This design was run with a modified .lib file in place of the original IHP SG13G2 PDK's. Gate delays, capacitances and power were changed (see the excerpt below), so these are not the results of the original IHP SG13G2. The PDK's .lef, .gds and wire RC files are unchanged.

--- config.mk ---
export PLATFORM = ihp-sg13g2
export DESIGN_NAME = mant_div24
export DESIGN_NICKNAME = d
export VERILOG_FILES = /design/src/rtl/mant_div24_pkg.sv /design/src/rtl/mant_div24_step.sv /design/src/rtl/mant_div24.sv
export SDC_FILE = /design/constraint.sdc
export NUM_CORES = 1
export LEC_CHECK = 0
export BUFFER_PORTS_ARGS = -buffer_cell sg13g2_buf_2
export CAP_MARGIN = 15
export CORE_MARGIN = 20
export CORE_UTILIZATION = 53
export CTS_BUF_LIST = sg13g2_buf_16
export DETAILED_ROUTE_END_ITERATION = 10
export HOLD_SLACK_MARGIN = 0.1
export LIB_FILES = /design/modified/sg13g2_stdcell_typ_1p20V_25C.lib
export PLACE_DENSITY = 0.78
export SLEW_MARGIN = 15
export SYNTH_ARGS = -nofsm -noshare
export SYNTH_HDL_FRONTEND = slang
export SYNTH_SLANG_ARGS = --single-unit
--- constraint.sdc ---
create_clock -name CLK -period 1.9 [get_ports CLK]
set_input_delay 0.285 -clock CLK [delete_from_list [all_inputs] [get_ports CLK]]
set_output_delay 0.285 -clock CLK [all_outputs]
set_load 0.05 [all_outputs]
--- src/rtl/mant_div24_pkg.sv ---
// ----------------------------------------------------------------------------
// mant_div_pkg : shared types and constants for the mantissa divider
// Rev 1.0
// ----------------------------------------------------------------------------
`default_nettype none

package mant_div_pkg;

  typedef enum logic [1:0] {
    IDLE = 2'd0,
    CALC = 2'd1,
    FIN  = 2'd2
  } div_state_t;

  localparam int DIV_W     = 24;
  localparam int DIV_QBITS = DIV_W + 1;
  localparam logic [DIV_QBITS-1:0] DIV_DZ_RESULT = '1;

endpackage

`default_nettype wire

--- src/rtl/mant_div24_step.sv ---
// ----------------------------------------------------------------------------
// mant_div_step : one restoring-division iteration (compare, subtract, shift)
// Rev 1.0
// ----------------------------------------------------------------------------
`default_nettype none

module mant_div_step
  import mant_div_pkg::*;
#(
  parameter int WIDTH = DIV_W
) (
  input  logic [WIDTH+1:0] rem,
  input  logic [WIDTH:0]   div,
  output logic [WIDTH+1:0] rem_next,
  output logic             qbit
);

  logic [WIDTH+2:0] w_diff;
  logic [WIDTH+1:0] w_sel;

  assign w_diff   = {1'b0, rem} - {2'b00, div};
  assign qbit     = ~w_diff[WIDTH+2];
  assign w_sel    = qbit ? w_diff[WIDTH+1:0] : rem;
  assign rem_next = w_sel << 1;

endmodule

`default_nettype wire

--- src/rtl/mant_div24.sv ---
// ----------------------------------------------------------------------------
// mant_div24 : iterative restoring divider, R = floor((A << 23) / B), 2.23
// Rev 1.0
// ----------------------------------------------------------------------------
`default_nettype none

module mant_div24
  import mant_div_pkg::*;
#(
  parameter int WIDTH = DIV_W
) (
  input  logic             CLK,
  input  logic             RESET,
  input  logic             START,
  input  logic [WIDTH-1:0] A,
  input  logic [WIDTH-1:0] B,
  output logic             BUSY,
  output logic             DONE,
  output logic [WIDTH:0]   R,
  output logic             STICKY,
  output logic             DZ
);

  localparam int QBITS = WIDTH + 1;
  localparam int CNT_W = $clog2(QBITS);

  div_state_t         r_state;
  logic [WIDTH+1:0]   r_rem;
  logic [WIDTH:0]     r_div;
  logic [QBITS-1:0]   r_q;
  logic [CNT_W-1:0]   r_cnt;
  logic               r_busy;
  logic               r_done;
  logic [QBITS-1:0]   r_r;
  logic               r_sticky;
  logic               r_dz;

  logic [WIDTH+1:0]   w_rem_next;
  logic               w_qbit;

  // Comparing against 2B gives the first quotient bit a weight of 2^24,
  // which is what places the result in 2.23 format.
  mant_div_step #(.WIDTH(WIDTH)) u_step (
    .rem      (r_rem),
    .div      (r_div),
    .rem_next (w_rem_next),
    .qbit     (w_qbit)
  );

  always_ff @(posedge CLK or negedge RESET) begin
    if (!RESET) begin
      r_state  <= IDLE;
      r_rem    <= '0;
      r_div    <= '0;
      r_q      <= '0;
      r_cnt    <= '0;
      r_busy   <= 1'b0;
      r_done   <= 1'b0;
      r_r      <= '0;
      r_sticky <= 1'b0;
      r_dz     <= 1'b0;
    end else begin
      r_done <= 1'b0;
      case (r_state)
        IDLE: begin
          // BUSY stays high through the DONE cycle, so a restart waits one more cycle
          if (r_busy) begin
            r_busy <= 1'b0;
          end else if (START) begin
            r_div   <= {B, 1'b0};
            r_rem   <= {2'b00, A};
            r_q     <= '0;
            r_cnt   <= CNT_W'(QBITS - 1);
            r_busy  <= 1'b1;
            r_state <= (B == '0) ? FIN : CALC;
          end
        end
        CALC: begin
          r_rem <= w_rem_next;
          r_q   <= {r_q[QBITS-2:0], w_qbit};
          r_cnt <= r_cnt - 1'b1;
          if (r_cnt == '0) r_state <= FIN;
        end
        FIN: begin
          r_done  <= 1'b1;
          r_state <= IDLE;
          if (r_div == '0) begin
            r_r      <= '1;
            r_sticky <= 1'b0;
            r_dz     <= 1'b1;
          end else begin
            r_r      <= r_q;
            r_sticky <= |r_rem;
            r_dz     <= 1'b0;
          end
        end
        default: r_state <= IDLE;
      endcase
    end
  end

  assign BUSY   = r_busy;
  assign DONE   = r_done;
  assign R      = r_r;
  assign STICKY = r_sticky;
  assign DZ     = r_dz;

endmodule

`default_nettype wire

--- ihp-sg13g2_excerpts/config.mk ---
# Excerpt of ihp-sg13g2/config.mk
# A value set with ?= is a default, which the design's own settings replace.
export DONT_USE_CELLS += \
sg13g2_lgcp_1 \
sg13g2_sighold \
sg13g2_slgcp_1 \
sg13g2_dfrbp_2
export IO_PLACER_V ?= Metal2
export IO_PLACER_H ?= Metal3
export MIN_ROUTING_LAYER    ?= Metal2
export MAX_ROUTING_LAYER    ?= Metal5
--- ihp-sg13g2_excerpts/tech.lef ---
# Excerpt of ihp-sg13g2/lef/sg13g2_tech.lef
LAYER Metal1
  TYPE ROUTING ;
  DIRECTION HORIZONTAL ;
  PITCH 0.42 ;
  WIDTH 0.16 ;
END Metal1
LAYER Metal2
  TYPE ROUTING ;
  DIRECTION VERTICAL ;
  PITCH 0.48 ;
  WIDTH 0.20 ;
END Metal2
LAYER Metal3
  TYPE ROUTING ;
  DIRECTION HORIZONTAL ;
  PITCH 0.42 ;
  WIDTH 0.20 ;
END Metal3
LAYER Metal4
  TYPE ROUTING ;
  DIRECTION VERTICAL ;
  PITCH 0.48 ;
  WIDTH 0.20 ;
END Metal4
LAYER Metal5
  TYPE ROUTING ;
  DIRECTION HORIZONTAL ;
  PITCH 0.42 ;
  WIDTH 0.20 ;
END Metal5
# Excerpt of ihp-sg13g2/lef/sg13g2_stdcell.lef
SITE CoreSite
  CLASS CORE ;
  SIZE 0.48 BY 3.78 ;
END CoreSite
--- ihp-sg13g2_excerpts/setRC.tcl ---
# Excerpt of ihp-sg13g2/setRC.tcl
# Resistance in kohm and capacitance in pF, per um of wire. Final timing uses extracted values instead.
set_layer_rc -layer Metal2 -resistance 2.53519E-03 -capacitance 1.69121E-04
set_layer_rc -layer Metal3 -resistance 1.54329E-03 -capacitance 1.82832E-04
set_layer_rc -layer Metal4 -resistance 6.31424E-04 -capacitance 1.66454E-04
set_layer_rc -layer Metal5 -resistance 6.84051E-04 -capacitance 8.57431E-05
set_wire_rc -signal -resistance 2.07259E-03 -capacitance 1.73072E-04
set_wire_rc -clock -resistance 2.48603E-03 -capacitance 1.44812E-04
--- ihp-sg13g2_excerpts/modified/cells.lib ---
/* modified .lib (not the original values) */
/* Excerpt of the modified library that the flow read. Cells: for some kinds of gate, the type with
   the most total area after synthesis of run 1. Some cells of the worst setup path after layout of
   run 1 are included. Delay tables are given for some arcs of that path, cut to the rows and
   columns near its slews and loads. Of an arc's conditions, only those that set its delay on the
   path are kept. Further tables are examples, with their first few index points only. Other cells,
   attributes and tables are omitted. */
/* /design/modified/sg13g2_stdcell_typ_1p20V_25C.lib (modified) */
library (sg13g2_stdcell_typ_1p20V_25C) {
  delay_model : table_lookup;
  capacitive_load_unit (1,pf);
  leakage_power_unit : "1pW";
  time_unit : "1ns";
  voltage_unit : "1V";
  input_threshold_pct_fall : 50;
  input_threshold_pct_rise : 50;
  nom_voltage : 1.2;
  output_threshold_pct_fall : 50;
  output_threshold_pct_rise : 50;
  slew_lower_threshold_pct_fall : 20;
  slew_lower_threshold_pct_rise : 20;
  slew_upper_threshold_pct_fall : 80;
  slew_upper_threshold_pct_rise : 80;
  power_lut_template (POWER_7x7ds1) {
    variable_1 : input_transition_time;
    variable_2 : total_output_net_capacitance;
  }
  lu_table_template (TIMING_DELAY_7x7ds1) {
    variable_1 : input_net_transition;
    variable_2 : total_output_net_capacitance;
  }
  power_lut_template (passive_POWER_7x1ds1) {
    variable_1 : input_transition_time;
  }
  cell (sg13g2_a21o_1) {
    area : 12.7008;
    pin (X) {
      direction : "output";
      function : "((A1*A2)+B1)";
      timing () {
        related_pin : "A2";
        timing_sense : positive_unate;
        timing_type : combinational;
        when : "!B1";
        cell_rise (TIMING_DELAY_7x7ds1) {
          index_1 ("0.0966, 0.174, 0.3294");
          index_2 ("0.001, 0.0234, 0.039");
          values ( \
            "0.0848959, 0.136024, 0.167633", \
            "0.102363, 0.154279, 0.185941", \
            "0.128714, 0.182049, 0.213707" \
          );
        }
      }
    }
    pin (A1) {
      direction : "input";
      capacitance : 0.00296216;
    }
    pin (A2) {
      direction : "input";
      capacitance : 0.00306;
    }
    pin (B1) {
      direction : "input";
      capacitance : 0.00286848;
    }
  }
  cell (sg13g2_a22oi_1) {
    area : 10.8486;
    cell_leakage_power : 199.966;
    pin (Y) {
      direction : "output";
      function : "!((A1*A2)+(B1*B2))";
    }
    pin (A1) {
      direction : "input";
      capacitance : 0.00338293;
    }
    pin (A2) {
      direction : "input";
      capacitance : 0.0033743;
    }
    pin (B1) {
      direction : "input";
      capacitance : 0.00331128;
    }
    pin (B2) {
      direction : "input";
      capacitance : 0.00328678;
    }
  }
  cell (sg13g2_and2_1) {
    area : 9.072;
    cell_leakage_power : 324.76;
    pin (X) {
      direction : "output";
      function : "(A*B)";
      timing () {
        related_pin : "A";
        timing_sense : positive_unate;
        timing_type : combinational;
        cell_rise (TIMING_DELAY_7x7ds1) {
          index_1 ("0.0186, 0.0966");
          index_2 ("0.001, 0.0234, 0.039");
          values ( \
            "0.0510491, 0.104013, 0.137664", \
            "0.0758351, 0.129549, 0.163141" \
          );
        }
      }
    }
    pin (A) {
      direction : "input";
      capacitance : 0.00244086;
    }
    pin (B) {
      direction : "input";
      capacitance : 0.00243468;
    }
  }
  cell (sg13g2_buf_8) {
    area : 23.5872;
    cell_leakage_power : 893.57;
    pin (X) {
      direction : "output";
      function : "A";
      timing () {
        related_pin : "A";
        timing_sense : positive_unate;
        timing_type : combinational;
        cell_fall (TIMING_DELAY_7x7ds1) {
          index_1 ("0.0186, 0.0966");
          index_2 ("0.001, 0.1872");
          values ( \
            "0.0460198, 0.0938663", \
            "0.0731445, 0.121874" \
          );
        }
      }
      internal_power () {
        related_pin : "A";
        rise_power (POWER_7x7ds1) {
          index_1 ("0.0186, 0.0966, 0.174");
          index_2 ("0.001, 0.1872, 0.312");
          values ( \
            "0.0365369, 0.0407156, 0.040927", \
            "0.0358172, 0.0387087, 0.0397085", \
            "0.036267, 0.0381035, 0.0383318" \
          );
        }
      }
    }
    pin (A) {
      direction : "input";
      capacitance : 0.00856578;
    }
  }
  cell (sg13g2_dfrbpq_1) {
    area : 48.9888;
    cell_leakage_power : 842.351;
    pin (Q) {
      direction : "output";
      function : "IQ";
    }
    pin (CLK) {
      direction : "input";
      capacitance : 0.0034344;
      internal_power () {
        rise_power (passive_POWER_7x1ds1) {
          index_1 ("0.0186, 0.0966");
          values ( \
            "0.0127038, 0.0122596" \
          );
        }
      }
    }
    pin (D) {
      direction : "input";
      capacitance : 0.00176033;
    }
    pin (RESET_B) {
      direction : "input";
      capacitance : 0.00630746;
    }
    ff (IQ,IQN) {
      clear : "RESET_B'";
      clocked_on : "CLK";
      next_state : "D";
    }
  }
  cell (sg13g2_dfrbpq_2) {
    area : 50.8032;
    pin (Q) {
      direction : "output";
      function : "IQ";
      timing () {
        related_pin : "CLK";
        timing_sense : non_unate;
        timing_type : rising_edge;
        cell_rise (TIMING_DELAY_7x7ds1) {
          index_1 ("0.0186, 0.0966");
          index_2 ("0.001, 0.0468, 0.078");
          values ( \
            "0.145707, 0.208143, 0.246039", \
            "0.178374, 0.240803, 0.278671" \
          );
        }
      }
    }
    pin (CLK) {
      direction : "input";
      capacitance : 0.00344603;
    }
    pin (D) {
      direction : "input";
      capacitance : 0.00176487;
    }
    pin (RESET_B) {
      direction : "input";
      capacitance : 0.00636209;
    }
    ff (IQ,IQN) {
      clear : "RESET_B'";
      clocked_on : "CLK";
      next_state : "D";
    }
  }
  cell (sg13g2_inv_1) {
    area : 5.4432;
    cell_leakage_power : 108.366;
    pin (Y) {
      direction : "output";
      function : "!(A)";
      timing () {
        related_pin : "A";
        timing_sense : negative_unate;
        timing_type : combinational;
        cell_rise (TIMING_DELAY_7x7ds1) {
          index_1 ("0.0186, 0.0966");
          index_2 ("0.001, 0.0234");
          values ( \
            "0.0283793, 0.117158", \
            "0.0549701, 0.175783" \
          );
        }
      }
    }
    pin (A) {
      direction : "input";
      capacitance : 0.0026954;
    }
  }
  cell (sg13g2_mux2_1) {
    area : 18.144;
    cell_leakage_power : 500.068;
    pin (X) {
      direction : "output";
      function : "(!S*A0)+(S*A1)";
      timing () {
        related_pin : "A0";
        timing_sense : positive_unate;
        timing_type : combinational;
        cell_rise (TIMING_DELAY_7x7ds1) {
          index_1 ("0.0186, 0.0966");
          index_2 ("0.001, 0.0234");
          values ( \
            "0.104979, 0.198819", \
            "0.152169, 0.246451" \
          );
        }
      }
    }
    pin (A0) {
      direction : "input";
      capacitance : 0.00289177;
    }
    pin (A1) {
      direction : "input";
      capacitance : 0.00299999;
    }
    pin (S) {
      direction : "input";
      capacitance : 0.00525232;
    }
  }
  cell (sg13g2_nand2_1) {
    area : 7.2576;
    cell_leakage_power : 145.43;
    pin (Y) {
      direction : "output";
      function : "!(A*B)";
    }
    pin (A) {
      direction : "input";
      capacitance : 0.00297251;
    }
    pin (B) {
      direction : "input";
      capacitance : 0.00306746;
    }
  }
  cell (sg13g2_nand4_1) {
    area : 10.8864;
    pin (Y) {
      direction : "output";
      function : "!(A*B*C*D)";
      timing () {
        related_pin : "C";
        timing_sense : negative_unate;
        timing_type : combinational;
        cell_rise (TIMING_DELAY_7x7ds1) {
          index_1 ("0.0186, 0.0966, 0.174");
          index_2 ("0.001, 0.0234");
          values ( \
            "0.0314116, 0.0920011", \
            "0.0608086, 0.133096", \
            "0.0778416, 0.166727" \
          );
        }
      }
    }
    pin (A) {
      direction : "input";
      capacitance : 0.00295716;
    }
    pin (B) {
      direction : "input";
      capacitance : 0.00310065;
    }
    pin (C) {
      direction : "input";
      capacitance : 0.00311994;
    }
    pin (D) {
      direction : "input";
      capacitance : 0.00308932;
    }
  }
  cell (sg13g2_nor2_1) {
    area : 7.2576;
    cell_leakage_power : 140.97;
    pin (Y) {
      direction : "output";
      function : "!(A+B)";
    }
    pin (A) {
      direction : "input";
      capacitance : 0.00319271;
    }
    pin (B) {
      direction : "input";
      capacitance : 0.00306501;
    }
  }
  cell (sg13g2_nor3_2) {
    area : 16.3296;
    pin (Y) {
      direction : "output";
      function : "!(A+B+C)";
      timing () {
        related_pin : "C";
        timing_sense : negative_unate;
        timing_type : combinational;
        cell_fall (TIMING_DELAY_7x7ds1) {
          index_1 ("0.0186, 0.0966");
          index_2 ("0.001, 0.0468, 0.078");
          values ( \
            "0.0252032, 0.0862946, 0.126054", \
            "0.0498991, 0.13968, 0.182713" \
          );
        }
      }
    }
    pin (A) {
      direction : "input";
      capacitance : 0.00604767;
    }
    pin (B) {
      direction : "input";
      capacitance : 0.00603939;
    }
    pin (C) {
      direction : "input";
      capacitance : 0.00585044;
    }
  }
  cell (sg13g2_o21ai_1) {
    area : 9.072;
    cell_leakage_power : 183.628;
    pin (Y) {
      direction : "output";
      function : "!((A1+A2)*B1)";
      timing () {
        related_pin : "A2";
        timing_sense : negative_unate;
        timing_type : combinational;
        cell_fall (TIMING_DELAY_7x7ds1) {
          index_1 ("0.0186, 0.0966");
          index_2 ("0.001, 0.0234");
          values ( \
            "0.0428614, 0.145704", \
            "0.0681965, 0.183928" \
          );
        }
      }
      internal_power () {
        related_pin : "B1";
        rise_power (POWER_7x7ds1) {
          index_1 ("0.0186, 0.0966");
          index_2 ("0.001, 0.0234");
          values ( \
            "0.00179519, 0.00233957", \
            "0.00163261, 0.00208938" \
          );
        }
      }
    }
    pin (A1) {
      direction : "input";
      capacitance : 0.00357384;
    }
    pin (A2) {
      direction : "input";
      capacitance : 0.00354104;
    }
    pin (B1) {
      direction : "input";
      capacitance : 0.00340221;
    }
  }
  cell (sg13g2_or4_1) {
    area : 14.5152;
    cell_leakage_power : 143.966;
    pin (X) {
      direction : "output";
      function : "(A+B+C+D)";
      timing () {
        related_pin : "B";
        timing_sense : positive_unate;
        timing_type : combinational;
        cell_fall (TIMING_DELAY_7x7ds1) {
          index_1 ("0.0186, 0.0966");
          index_2 ("0.001, 0.0234, 0.039");
          values ( \
            "0.155939, 0.230702, 0.266166", \
            "0.178752, 0.253649, 0.289269" \
          );
        }
      }
    }
    pin (A) {
      direction : "input";
      capacitance : 0.00251021;
    }
    pin (B) {
      direction : "input";
      capacitance : 0.00242224;
    }
    pin (C) {
      direction : "input";
      capacitance : 0.00239046;
    }
    pin (D) {
      direction : "input";
      capacitance : 0.00231082;
    }
  }
  cell (sg13g2_xnor2_1) {
    area : 14.5152;
    cell_leakage_power : 272.674;
    pin (Y) {
      direction : "output";
      function : "!(A^B)";
    }
    pin (A) {
      direction : "input";
      capacitance : 0.0059591;
    }
    pin (B) {
      direction : "input";
      capacitance : 0.00539361;
    }
  }
  cell (sg13g2_xor2_1) {
    area : 14.5152;
    pin (X) {
      direction : "output";
      function : "(A^B)";
      timing () {
        related_pin : "B";
        timing_sense : positive_unate;
        timing_type : combinational;
        when : "!A";
        cell_rise (TIMING_DELAY_7x7ds1) {
          index_1 ("0.0186, 0.0966, 0.174");
          index_2 ("0.001, 0.0234");
          values ( \
            "0.0958193, 0.260284", \
            "0.135905, 0.30315", \
            "0.163159, 0.330501" \
          );
        }
      }
    }
    pin (A) {
      direction : "input";
      capacitance : 0.00608999;
    }
    pin (B) {
      direction : "input";
      capacitance : 0.00544375;
    }
  }
}
# results with the modified .lib
# Word level (Yosys, flattened, before mapping)

Cells that the tools add are included.

Bits in registers: 111
Memories: 0
Memory bits (read-only): 0
Logic and storage cells: 49
Output and inout bits: 29
Bits in latches: 0
Bits of input ports: 51
RAM bits: 0

Multiply operators: 0
Add/sub/neg operators: 2
Order comparisons: 0
Eq/ne operators: 5
Reductions and logical operators: 9
Bitwise logic cells: 2
Divide/modulo/power cells: 0
Muxes and demuxes: 21
Shifts and indexed selects: 0

Operators by type and width:

| kind                | number |
|---|---|
| $mux 25             | 4 |
| $mux 26             | 2 |
| $pmux 26 s2         | 1 |
| $pmux 25 s2         | 1 |
| $sub 26x25->27      | 1 |
| $reduce_or 26->1    | 1 |
| $logic_not 25->1    | 1 |
| $logic_not 24->1    | 1 |
| $mux 5              | 2 |
| $pmux 5 s2          | 1 |
| $reduce_and 3->1    | 3 |
| $mux 2              | 4 |
| $ne 2x2->1 const B  | 3 |
| $logic_not 5->1     | 1 |
| $mux 1              | 5 |
| $sub 5x1->5 const B | 1 |
| $pmux 2 s2          | 1 |
| $eq 2x1->1 const B  | 1 |
| $eq 2x2->1 const B  | 1 |
| $logic_not 2->1     | 1 |
| $not 1->1           | 2 |
| $reduce_bool 2->1   | 1 |

# Longest topological paths before layout

Gate-level depths: netlist of run 1.

Word-level depth: 5
Mapped depth: 17
Gate-level depth less buffers: 12

# By module

Synthesis of run 1 repeated with hierarchy kept, for this count alone.

Cells, all modules: 707
Area total of the unflattened synthesis: 11,884.0 um^2

Modules (own cells, without submodules):

| module        | instances | seq. area each (um^2) | area each (um^2) | cells an instance |
|---|---|---|---|---|
| mant_div24    | 1         | 5,437.8               | 8,752.5          | 398 |
| mant_div_step | 1         | 0.0                   | 3,131.5          | 309 |

# Least setup slack after synthesis of run 1

Ideal clock, no wire load.

Kind: register to register
Start point: reg r_div[7]
End point: reg r_rem[23]
Data required time: 1.795 ns
Clock period less this slack: 1.875 ns
Stages on the path, launching flop included: 16
Setup time: 0.105 ns
Data arrival time: 1.770 ns
Path buffers: 3
Slack: 0.025 ns
Path through: dfrbpq_1 > buf_16 > nor2b_2 > nor3_2 > or4_1 > o21ai_1 > a21o_1 > a22oi_1 > buf_4 > or4_1 > buf_2 > nand4_1 > nand3b_1 > o21ai_1 > mux2_1 > nand4_1

Cells in the longest elaborated chain, start to end: 3

RTL lines:

| element                  | line                  | source |
|---|---|---|
| start: declaration       | mant_div24.sv:29      | `logic [WIDTH:0] r_div;` |
| start signal: assignment | mant_div24.sv:70      | `r_div <= {B, 1'b0};` |
| $sub 26x25->27           | mant_div24_step.sv:21 | `assign w_diff = {1'b0, rem} - {2'b00, div};` |
| $mux 25                  | mant_div24_step.sv:23 | `assign w_sel = qbit ? w_diff[WIDTH+1:0] : rem;` |
| $pmux 26 s2              | mant_div24.sv:64      | `case (r_state)` |
| end signal: assignment   | mant_div24.sv:71      | `r_rem <= {2'b00, A};` |
| end signal: assignment   | mant_div24.sv:79      | `r_rem <= w_rem_next;` |
| end: declaration         | mant_div24.sv:28      | `logic [WIDTH+1:0] r_rem;` |

No other way between the ends.
A chain may end at the register's enable or synchronous reset.

# Worst setup path after layout of run 1

Start point: reg r_div[7]
End point: reg r_rem[20]

The elaborated chain is that of the path after synthesis.

# The excerpt's cells in the synthesized netlist of run 1

Cells by type:

| library cell     | number | total area (um^2) |
|---|---|---|
| dfrbpq_1         | 111    | 5,437.8 |
| o21ai_1          | 72     | 653.2 |
| buf_8            | 21     | 495.3 |
| a22oi_1          | 42     | 455.6 |
| xnor2_1          | 28     | 406.4 |
| inv_1            | 73     | 397.4 |
| nor2_1           | 53     | 384.7 |
| nand2_1          | 33     | 239.5 |
| and2_1           | 26     | 235.9 |
| mux2_1           | 12     | 217.7 |
| xor2_1           | 14     | 203.2 |
| a21o_1           | 11     | 139.7 |
| nand4_1          | 11     | 119.8 |
| or4_1            | 4      | 58.1 |
| nor3_2           | 1      | 16.3 |
| other types (25) | 224    | 2,249.9 |
| all cells        | 736    | 11,710.4 |

# Worst setup path after layout of run 1, arc by arc

With extracted wires. A load is pins plus wire; the timer also models wire resistance, so a delay can differ from the table's value at that load.

Kind: register to register
Launch clock arrival: 0.1457 ns

Arcs:

| library cell | arc      | edge in and out | input wire delay (ns) | input transition (ns) | output load (pF) | cell delay (ns) |
|---|---|---|---|---|---|---|
| dfrbpq_2     | CLK to Q | rise to rise    | 0.0000                | 0.0187                | 0.0172           | 0.1678 |
| nor2b_2      | B_N to Y | rise to rise    | 0.0001                | 0.0414                | 0.0163           | 0.1549 |
| nor3_2       | C to Y   | rise to fall    | 0.0003                | 0.0960                | 0.0092           | 0.0657 |
| or4_1        | B to X   | fall to fall    | 0.0001                | 0.0436                | 0.0183           | 0.2208 |
| o21ai_1      | A1 to Y  | fall to rise    | 0.0004                | 0.0806                | 0.0103           | 0.1698 |
| a21o_1       | A2 to X  | rise to rise    | 0.0001                | 0.1466                | 0.0042           | 0.1037 |
| a22oi_1      | A2 to Y  | rise to fall    | 0.0000                | 0.0263                | 0.0209           | 0.0978 |
| or4_1        | C to X   | fall to fall    | 0.0006                | 0.1037                | 0.0190           | 0.2268 |
| nand4_1      | C to Y   | fall to rise    | 0.0004                | 0.0829                | 0.0048           | 0.0674 |
| buf_2        | A to X   | rise to rise    | 0.0001                | 0.0490                | 0.0114           | 0.0632 |
| nand4_1      | B to Y   | rise to fall    | 0.0001                | 0.0256                | 0.0034           | 0.0871 |
| buf_2        | A to X   | fall to fall    | 0.0000                | 0.0776                | 0.0254           | 0.0887 |
| buf_8        | A to X   | fall to fall    | 0.0003                | 0.0378                | 0.0356           | 0.0614 |
| buf_1        | A to X   | fall to fall    | 0.0002                | 0.0208                | 0.0085           | 0.0526 |
| nand3_1      | B to Y   | fall to rise    | 0.0002                | 0.0257                | 0.0080           | 0.0490 |
| xor2_1       | B to X   | rise to rise    | 0.0001                | 0.0603                | 0.0053           | 0.1493 |
| o21ai_1      | A2 to Y  | rise to fall    | 0.0000                | 0.0951                | 0.0030           | 0.0781 |

Data arrival time: 2.0529 ns
Data required time: 1.9382 ns
Slack: -0.1148 ns

# results with the modified .lib
==> results.md, run 1 <==
* Max-slew headroom at 85.3%
* Crit path largest cell delay at 230 ps
* Final min period at between 2000 and 2500 ps
* Syn avg cell area at 15.9 um^2
* Max Cap Violations at 0
* # setup viols final at 23
* Final Instance Area at around 13000 um^2
* Worst Setup End Kind: register
* Crit-path max FO at 6
* Core box area at 21300 um^2
* All-Layer GR Usage at about a tenth
* Metal3 routed WL at 11100 um
* Final std cells w/o fill at 893
* Clk buf depth at 2
* Post-route setup slack at -115 ps
* GRT Metal3 Usage at between 10% and 20%
* Max frequency at ~500 MHz
* Vias in the first global route at just under 6000
* Critical Path Start Type: register
* Pins Over Slew Limit at 0
* DR iter-0 viols at 465
* Final Hold Fails at 0
* Worst-Skew Late Latency at ~150 ps
* Clock transition at the registers of the reported paths at 20 ps
* Metal2 Use GR at 23.8%
* Mean number of vias per cell at 6.71
* Die height at roughly 190 um
* CP max-delay cell: or4_1
* Largest net degree at the start of global routing at 17
* Grt Metal4 use at 0.312%
* Synth-to-Final Area Change at 14.9%
* Reg2Reg Depth at 16
* Dpl cells at 853
* Detailed placer's ending HPWL at just under 20000 um
* Synth Instances at 736
* R2r endpoint: r_rem[20]
* Period Utilization, post-route at 106%
* CTS Sinks at about 110
* Status: finished, violations left
* FF+latch count, synth at 111
* Most used DFF post-synth: dfrbpq_1
* Worst clock skew at just under 6 ps
* Dpl cell area at 12300 um^2
* Syn_nets at 787
* Initial antenna violation count at 0
* Vias post-DR at ~6000
* RSZ-0062 raised after global routing: yes
* First-pass GRT wire length at 39000 um
* Netlist cell types at 40
* WL Metal2 at 12800 um
* CTS tree: done
* Nets at 945
* Hold Crit Class: reg -> reg
* H-Tree Depth at 4
* Cts bufs inserted at 17
* Seq/Total Area, Yosys at 46.4%
* Global route hottest layer: Metal2
* Failing checks: fanout limit, setup timing
* DRC Markers at 0
* Worst-margin pin slew at 367 ps
* Post-layout util at 63.2%
* Ports at 80
* Critical Path Start: r_div[7]
* N_diodes at 0
* Pins over their fanout limit at 1
* Routability Congestion at 0.514
* Core Rows at 38
* Tapcell Cnt at 0
* PortBufs at 79
* Root buffer cell: buf_16
* Crit path kind: reg -> reg
* Worst setup endpoint: r_rem[20]
* Chip width at 189 um
* Crit-path cells: nor2b_2, nor3_2, or4_1, o21ai_1, a21o_1, a22oi_1, or4_1, nand4_1, buf_2, nand4_1, buf_2, buf_8, buf_1, nand3_1, xor2_1, o21ai_1
* Initial Utilization at between 50% and 60%
* Warnings, synthesis at 1
* Req. time, crit path at 1940 ps
* Crit Reg-Reg Startpoint: r_div[7]
* GRT Residual Overflow at 0
* Proportion of layout cells with a drive suffix above 1 at 16.7%
* Final WL at 25700 um
* Post-Synthesis Cell Area at ~12000 um^2
* Routed wl Metal4 at 1750 um
* Routed length per instance at approximately 29 um
* Antenna viol nets, final at 0
* Critical Path AT at 2050 ps
* Post-CTS Hold Buffers at 0
* DRT Pass-1 Iters at 5
* Die area at around 36000 um^2
* Reg2Reg Setup Slack at -110 ps
[registers in the layout (all words and copies together) (netlist names)]
register and flops:
DZ 1, r_rem 26, STICKY 1, r_q 25, BUSY 1, r_state 2, R 25, DONE 1
r_div 24, r_cnt 5
[cell type report]
cell class                 instances  area, um^2
clock buffer                      17         771
clock inverter                     1        5.44
fill                            1063        7840
inverter                          76         423
multi-input combinational        487        5130
sequential                       111        5440
timing repair buffer             201        1690
[cell usage after synthesis (3+ instances only)]
cell	n	area [um^2]
mux2_1	12	218
or4_1	4	58.1
and3_1	8	102
o21ai_1	72	653
nor2b_1	16	145
or3_1	3	38.1
a21o_1	11	140
nor2_1	53	385
buf_8	21	495
buf_1	32	232
nand2_1	33	240
nand3_1	14	127
a221oi_1	8	116
inv_2	3	21.8
nand4_1	11	120
a22oi_1	42	456
a21oi_1	48	435
nand2b_1	21	191
dfrbpq_1	111	5440
inv_1	73	397
xor2_1	14	203
nor3_1	15	136
xnor2_1	28	406
buf_2	4	36.3
nor4_1	29	316
and2_1	26	236
buf_4	4	58.1
[logic make-up after synthesis]
| family | count (synthesis) | share of synthesized area, % |
|---|---|---|
| simple gates | 250 | 19.8 |
| compound gates | 182 | 15.5 |
| buf+inv | 138 | 11.0 |
| flops | 111 | 46.4 |
| xor+xnor | 42 | 5.21 |
| mux | 13 | 2.03 |
[worst max-delay path, delay by kind of cell, from the launching register on]
| kind | cells | cell delay (ps) |
|---|---|---|
| simple gates | 7 | 880 |
| compound gates | 4 | 450 |
| buf+inv | 4 | 260 |
| flops | 1 | 170 |
| xor+xnor | 1 | 150 |
[worst min path at each step]
stage / startpoint / end / slack (ps) / depth (start not counted)
detailed placement: R[18] / R[18] / 250 / 2
global route: R[2] / R[2] / 270 / 2
finish: R[16] / R[16] / 260 / 2
floorplan: r_cnt[0] / r_cnt[0] / 250 / 1
CTS: R[2] / R[2] / 260 / 2
global placement: R[7] / R[7] / 250 / 2
[metrics by stage]
step | setup TNS [ps] | hold slack [ps] | setup WS, ps
after floorplan | 0 | 248 | 25.2
after detailed placement | -167 | 252 | -34.9
final | -1760 | 260 | -115
after global placement | 0 | 251 | 41.5
after global routing | -4360 | 270 | -240
after CTS | 0 | 262 | 2.08
[per-layer routing]
| layer | share of wire (%) | up-vias |
|---|---|---|
| Metal5 | 0.090 | - |
| Metal4 | 6.8 | 4 |
| Metal3 | 43 | 299 |
| Metal2 | 50 | 2772 |
| Metal1 | - | 2917 |
[cell usage in the layout, fill, tap and decap left out, types with 17 or more instances in the layout]
master	n
inv_1	72
dfrbpq_1	109
nand2b_1	21
o21ai_1	72
a21oi_1	47
buf_16	17
nor4_1	22
buf_2	90
xnor2_1	28
and2_1	26
buf_1	106
nand2_1	33
nor2_1	53
a22oi_1	42
[what timing repair did]
item / 4_1_cts / 5_1_grt
pin swaps: 10 / 36
gates resized for setup: 6 / 28
setup endpoints to repair: 11 / 25
endpoints found under the hold margin: 0 / 0
setup buffers: 5 / 19
Power of run 1 is left out: the tool's default activity adds up to more than one toggle a clock period on the data nets, which glitch-free logic cannot reach.
==> inputs of run 2 (changes only) <==
Settings changed: CTS_CLUSTER_DIAMETER set to 100, PLACE_DENSITY 0.78 to unset, PLACE_DENSITY_LB_ADDON set to 0.1.
# results with the modified .lib
==> run 2 against run 1 <==
  * The run still ends with fanout limit, setup timing unresolved
  * Clock skew increased by 6.3 ps
  * Worst hold slack got worse by 6.1 ps
  * Sequential share of layout area increased by 0.26 points
  * Routed wire length decreased by 3.3%
  * Fmax increased by 4.6%
  * Utilization decreased by 0.34 points
  * First-iteration DRC count decreased by 33%
  * Clock-buffer cell count unchanged
  * Global-route usage decreased by 0.19 points
  * Cell count decreased by 0.22%
  * Via count decreased by 4.2%
  * Highest routed layer is now Metal4
==> results.md, run 2 (synthesis gave the netlist of run 1 again) <==
* Req. time, crit path at 1940 ps
* Most frequent cells in the layout: 106 x dfrbpq_1, 104 x buf_1, 92 x buf_2
* Crit Reg-Reg Startpoint: r_div[4]
* Vias in the first global route at 5635
* Status: finished, violations left
* Crit path kind: reg -> reg
* Synth-to-Final Area Change at 14.3%
* Routed length per instance at 27.9 um
* Core box area at 21300 um^2
* Post-route setup slack at -26.0 ps
* Reg2Reg Setup Slack at -30 ps
* Pins Over Slew Limit at 0
* Reg with most FFs: r_rem
* GRT Metal3 Usage at around 15%
* Chip width at 189 um
* Proportion of layout cells with a drive suffix above 1 at between 15 and 20%
* Worst clock skew at around 12 ps
* Final WL at 24800 um
* Crit path largest cell delay at 260 ps
* Ports at 80
* Clock transition at the registers of the reported paths at 20 ps
* Largest net degree at the start of global routing at 17
* Largest register FFs at 26
* Max Cap Violations at 0
* DRC Markers at 0
* Metal2 Use GR at between 20% and 30%
* Final min period at 1930 ps
* Cts bufs inserted at 17
* GRT Residual Overflow at 0
* Initial Utilization at between 50 and 60%
* Most common cell after layout, fill and taps aside: dfrbpq_1
* Root buffer cell: buf_16
* H-Tree Depth at 4
* Initial antenna violation count at 0
* Critical Path Start: r_div[4]
* Clk buf depth at 2
* DR iter-0 viols at about 310
* Worst-margin pin slew at between 400 and 500 ps
* Tapcell Cnt at 0
* Pins over their fanout limit at 1
* All-Layer GR Usage at 9.14%
* Max-slew headroom at 83.9%
* RSZ-0062 raised after global routing: yes
* Antenna viol nets, final at 0
* Detailed placer's ending HPWL at 19500 um
* CP delay by family, top: compound AO/OA/AOI/OAI gates
* Period Utilization, post-route at 101%
* CTS Sinks at 111
* Critical Path Start Type: register
* R2r endpoint: r_rem[23]
* Routability Congestion at between 0.5 and 0.6
* Buf/Inv on CP at 4
* Crit-path cells: inv_1, a221oi_1, a221oi_1, buf_2, o21ai_1, a21o_1, a22oi_1, or4_1, buf_2, buf_1, nand4_1, nand3b_1, o21ai_1, mux2_1, nand4_1
* Die height at 189 um
* Mean number of vias per cell at 6.44
* WL Metal2 at 12700 um
* CTS tree: done
* Hold Crit Class: reg -> reg
* Metal3 routed WL at 11100 um
* Nets at ~940
* PortBufs at 79
* Dpl cell area at 12400 um^2
* # setup viols final at 1
* DRT Pass-1 Iters at 4
* Worst Setup End Kind: register
* Core Rows at 38
* Worst setup endpoint: r_rem[23]
* N_diodes at 0
* Final Instance Area at roughly 13000 um^2
* Post-CTS Hold Buffers at 0
* Final Hold Fails at 0
* Reg2Reg Depth at 15
* Grt Metal4 use at 0%
* Failing checks: fanout limit, setup timing
* Routed wl Metal4 at 986 um
* Critical Path AT at 1970 ps
* First-pass GRT wire length at 37500 um
* Crit-path max FO at 4
* Global route hottest layer: Metal2
* Die area at 35600 um^2
* CP max-delay cell: mux2_1
* Max frequency at 519 MHz
* Vias post-DR at 5741
* Stages on worst setup path at 15
* Worst-Skew Late Latency at 160 ps
[run 2: cell count changes in the layout (fill, tap and decap cells not counted), moves of 2 or more]
cell      before  now
nor2b_2        2    4
buf_2         90   92
dfrbpq_1     109  106
buf_1        106  104
nor4_1        22   26
nor2b_1       15   13
nor4_2         9    5
dfrbpq_2       2    5
[run 2: worst min-delay path by stage]
| stage | startpoint | endpoint | slack, ps | cells after the start |
|---|---|---|---|---|
| after floorplan | r_cnt[0] | r_cnt[0] | 250 | 1 |
| after global placement | R[18] | R[18] | 250 | 2 |
| after detailed placement | R[7] | R[7] | 250 | 2 |
| after CTS | R[7] | R[7] | 260 | 2 |
| after global routing | B[7] | r_div[8] | 270 | 3 |
| final | R[7] | R[7] | 250 | 2 |
[run 2: per-layer routing]
metal	vias up	part of all wire, %
Metal5	-	0
Metal4	0	4.0
Metal3	173	45
Metal2	2654	51
Metal1	2914	-
[run 2: metrics by stage]
stage / setup slack (ps) / cells / TNS, ps / util [%] / hold slack, ps
after global placement: 67.5 / 860 / 0 / 58.1 / 250
after global routing: -137 / 891 / -1760 / 62.8 / 269
after floorplan: 25.2 / 736 / 0 / - / 248
after CTS: 15.3 / 879 / 0 / 61.8 / 257
after detailed placement: -50.1 / 860 / -415 / 58.1 / 252
final: -26.0 / 891 / -26.0 / 62.8 / 254
[run 2: worst register-to-register path, delay by kind of cell, from the launching register on]
kind | cells | stage delay [ps]
AO/OA/AOI/OAI | 6 | 680
buffers and inverters | 4 | 300
flip-flops | 1 | 180
multiplexers | 1 | 260
AND/OR/NAND/NOR | 4 | 390
[run 2: layout make-up]
cell class              count  area, um^2
repair buffers            199        1660
fillers                  1128        7920
clock buffers              17         771
inverters                  76         423
clock inverters             1        5.44
multi-input cells         487        5080
flip-flops and latches    111        5450
[run 2: what timing repair did]
action | 4_1_cts | 5_1_grt
resized for setup | 1 | 28
setup buffers | 1 | 13
pin swaps | 1 | 37
setup endpoints to repair | 13 | 24
Power of run 2 is left out for the same reason.
==> inputs of run 3 (changes only) <==
Settings changed: CORE_MARGIN 20 to 22.
# results with the modified .lib
==> run 3 against run 2 <==
  * The flow still finishes with violations (fanout limit, setup timing)
  * Routed wire length is 0.92% lower
  * Utilization is 1.1 points lower
  * Via count is 0.70% higher
  * Global-route usage is 0.27 points lower
  * Register-to-register slack hardly changed
  * Critical path depth is 1 lower
  * Critical endpoint unchanged
  * Die area is 4.3% higher
  * First-iteration DRC count is 8.0% higher
==> results.md, run 3 (synthesis gave the netlist of run 1 again) <==
* Status: finished, violations left
* Failing checks: fanout limit, setup timing
* Post-CTS Hold Buffers at 0
* Final WL at 24600 um
* Detailed placer's ending HPWL at ~19000 um
* Routed length per instance at 27.4 um
* Hold Crit Class: reg -> reg
* Most common cell after layout, fill and taps aside: buf_1
* Ports at 80
* Crit-path cells: buf_1, nor2b_2, nor3_2, or4_1, o21ai_1, a21o_1, a22oi_1, or4_1, buf_2, nand4_1, nand3b_1, o21ai_1, mux2_1, nand4_1
* Worst Setup End Kind: register
* Final Hold Fails at 0
* Req. time, crit path at 1940 ps
* Core box area at 21900 um^2
* Final min period at 1910 ps
* Crit path largest cell delay at ~270 ps
* Max frequency at about 520 MHz
* Pins Over Slew Limit at 0
* Routability Congestion at 0.539
* Root buffer cell: buf_16
* Proportion of layout cells with a drive suffix above 1 at 17.3%
* Synth-to-Final Area Change at 15.2%
* Cts bufs inserted at 17
* Crit-path max FO at 4
* Critical Path AT at 1960 ps
* Largest register FFs at 26
* CP delay by family, top: simple AND/OR/NAND/NOR gates
* Max Cap Violations at 0
* # setup viols final at 1
* Nets at 950
* First-pass GRT wire length at 37600 um
* DRT Pass-1 Iters at 4
* Vias in the first global route at 5761
* Initial Utilization at approximately 54%
* CTS Sinks at 111
* Clock transition at the registers of the reported paths at 20 ps
* Worst-margin pin slew at roughly 360 ps
* Vias post-DR at 5781
* Mean number of vias per cell at 6.44
* Chip width at slightly below 200 um
* Die height at 193 um
* Worst clock skew at a little over 8 ps
* Critical Path Start Type: register
* PortBufs at 79
* Core Rows at 39
* Antenna viol nets, final at 0
* H-Tree Depth at 4
* RSZ-0062 raised after global routing: yes
* Die area at 37100 um^2
* Crit path kind: reg -> reg
* Max-slew headroom at 85.5%
* All-Layer GR Usage at 8.87%
* GRT Residual Overflow at 0
* Largest net degree at the start of global routing at 17
* TNS Setup at -13.5 ps
* Tapcell Cnt at 0
* DRC Markers at 0
* Post-route setup slack at -13.5 ps
* Worst-Skew Late Latency at 150 ps
* N_diodes at 0
* Period Utilization, post-route at 101%
* Most frequent cells in the layout: 109 x buf_1, 108 x dfrbpq_1, 93 x buf_2
* Reg with most FFs: r_rem
* DR iter-0 viols at ~340
* Clk buf depth at 2
* Pins over their fanout limit at 1
* CP max-delay cell: mux2_1
* Buf/Inv on CP at 2
* Initial antenna violation count at 0
* CTS tree: done
==> run 3: final timing paths <==
path / end / slack (ps) / from / cells past startpoint
worst min-delay path: R[18] / 260 / R[18] / 2
max in group asynchronous: r_rem[9] / 1060 / RESET / 4
worst max-delay path: r_rem[23] / -10 / r_rem[7] / 14
worst max register to register: r_rem[23] / -10 / r_rem[7] / 14
min in group asynchronous: r_rem[14] / 340 / RESET / 1
worst min register to register: R[18] / 260 / R[18] / 2
==> run 3: layout make-up <==
class | count | area (um^2)
multi-input combinational | 487 | 5130
timing repair buffer | 206 | 1720
clock inverter | 1 | 5.44
fill | 1138 | 8370
inverter | 76 | 425
clock buffer | 17 | 771
sequential | 111 | 5440
==> run 3: per-layer routing <==
layer   routed length [um]  GRT usage (%)  vias to the layer above
Metal1                   -              -                     2927
Metal4                 997          0.427                        0
Metal5                   0              0                        -
Metal2               12700           21.7                     2669
Metal3               10900           14.3                      185
==> run 3: timing repair <==
item                                    CTS  global route
pin swaps                                 8            32
setup buffers                             9            18
resized for setup                         2            33
endpoints found under the setup margin   18            24
==> run 3: through the flow <==
step	util [%]	setup WS, ps	hold slack (ps)	cells	cell area, um^2
after floorplan	-	25.2	248	736	11700
after global placement	56.4	48.9	250	856	12300
after detailed placement	56.4	-76.0	255	856	12300
after CTS	60.4	-3.65	260	883	13200
after global routing	61.7	-157	269	898	13500
final	61.7	-13.5	256	898	13500
==> run 3: worst min-delay path: stages, from the launching register on <==
cell and delay [ps]:
dfrbpq_1 150, inv_1 40, a21oi_1 40
Power of run 3 is left out for the same reason.
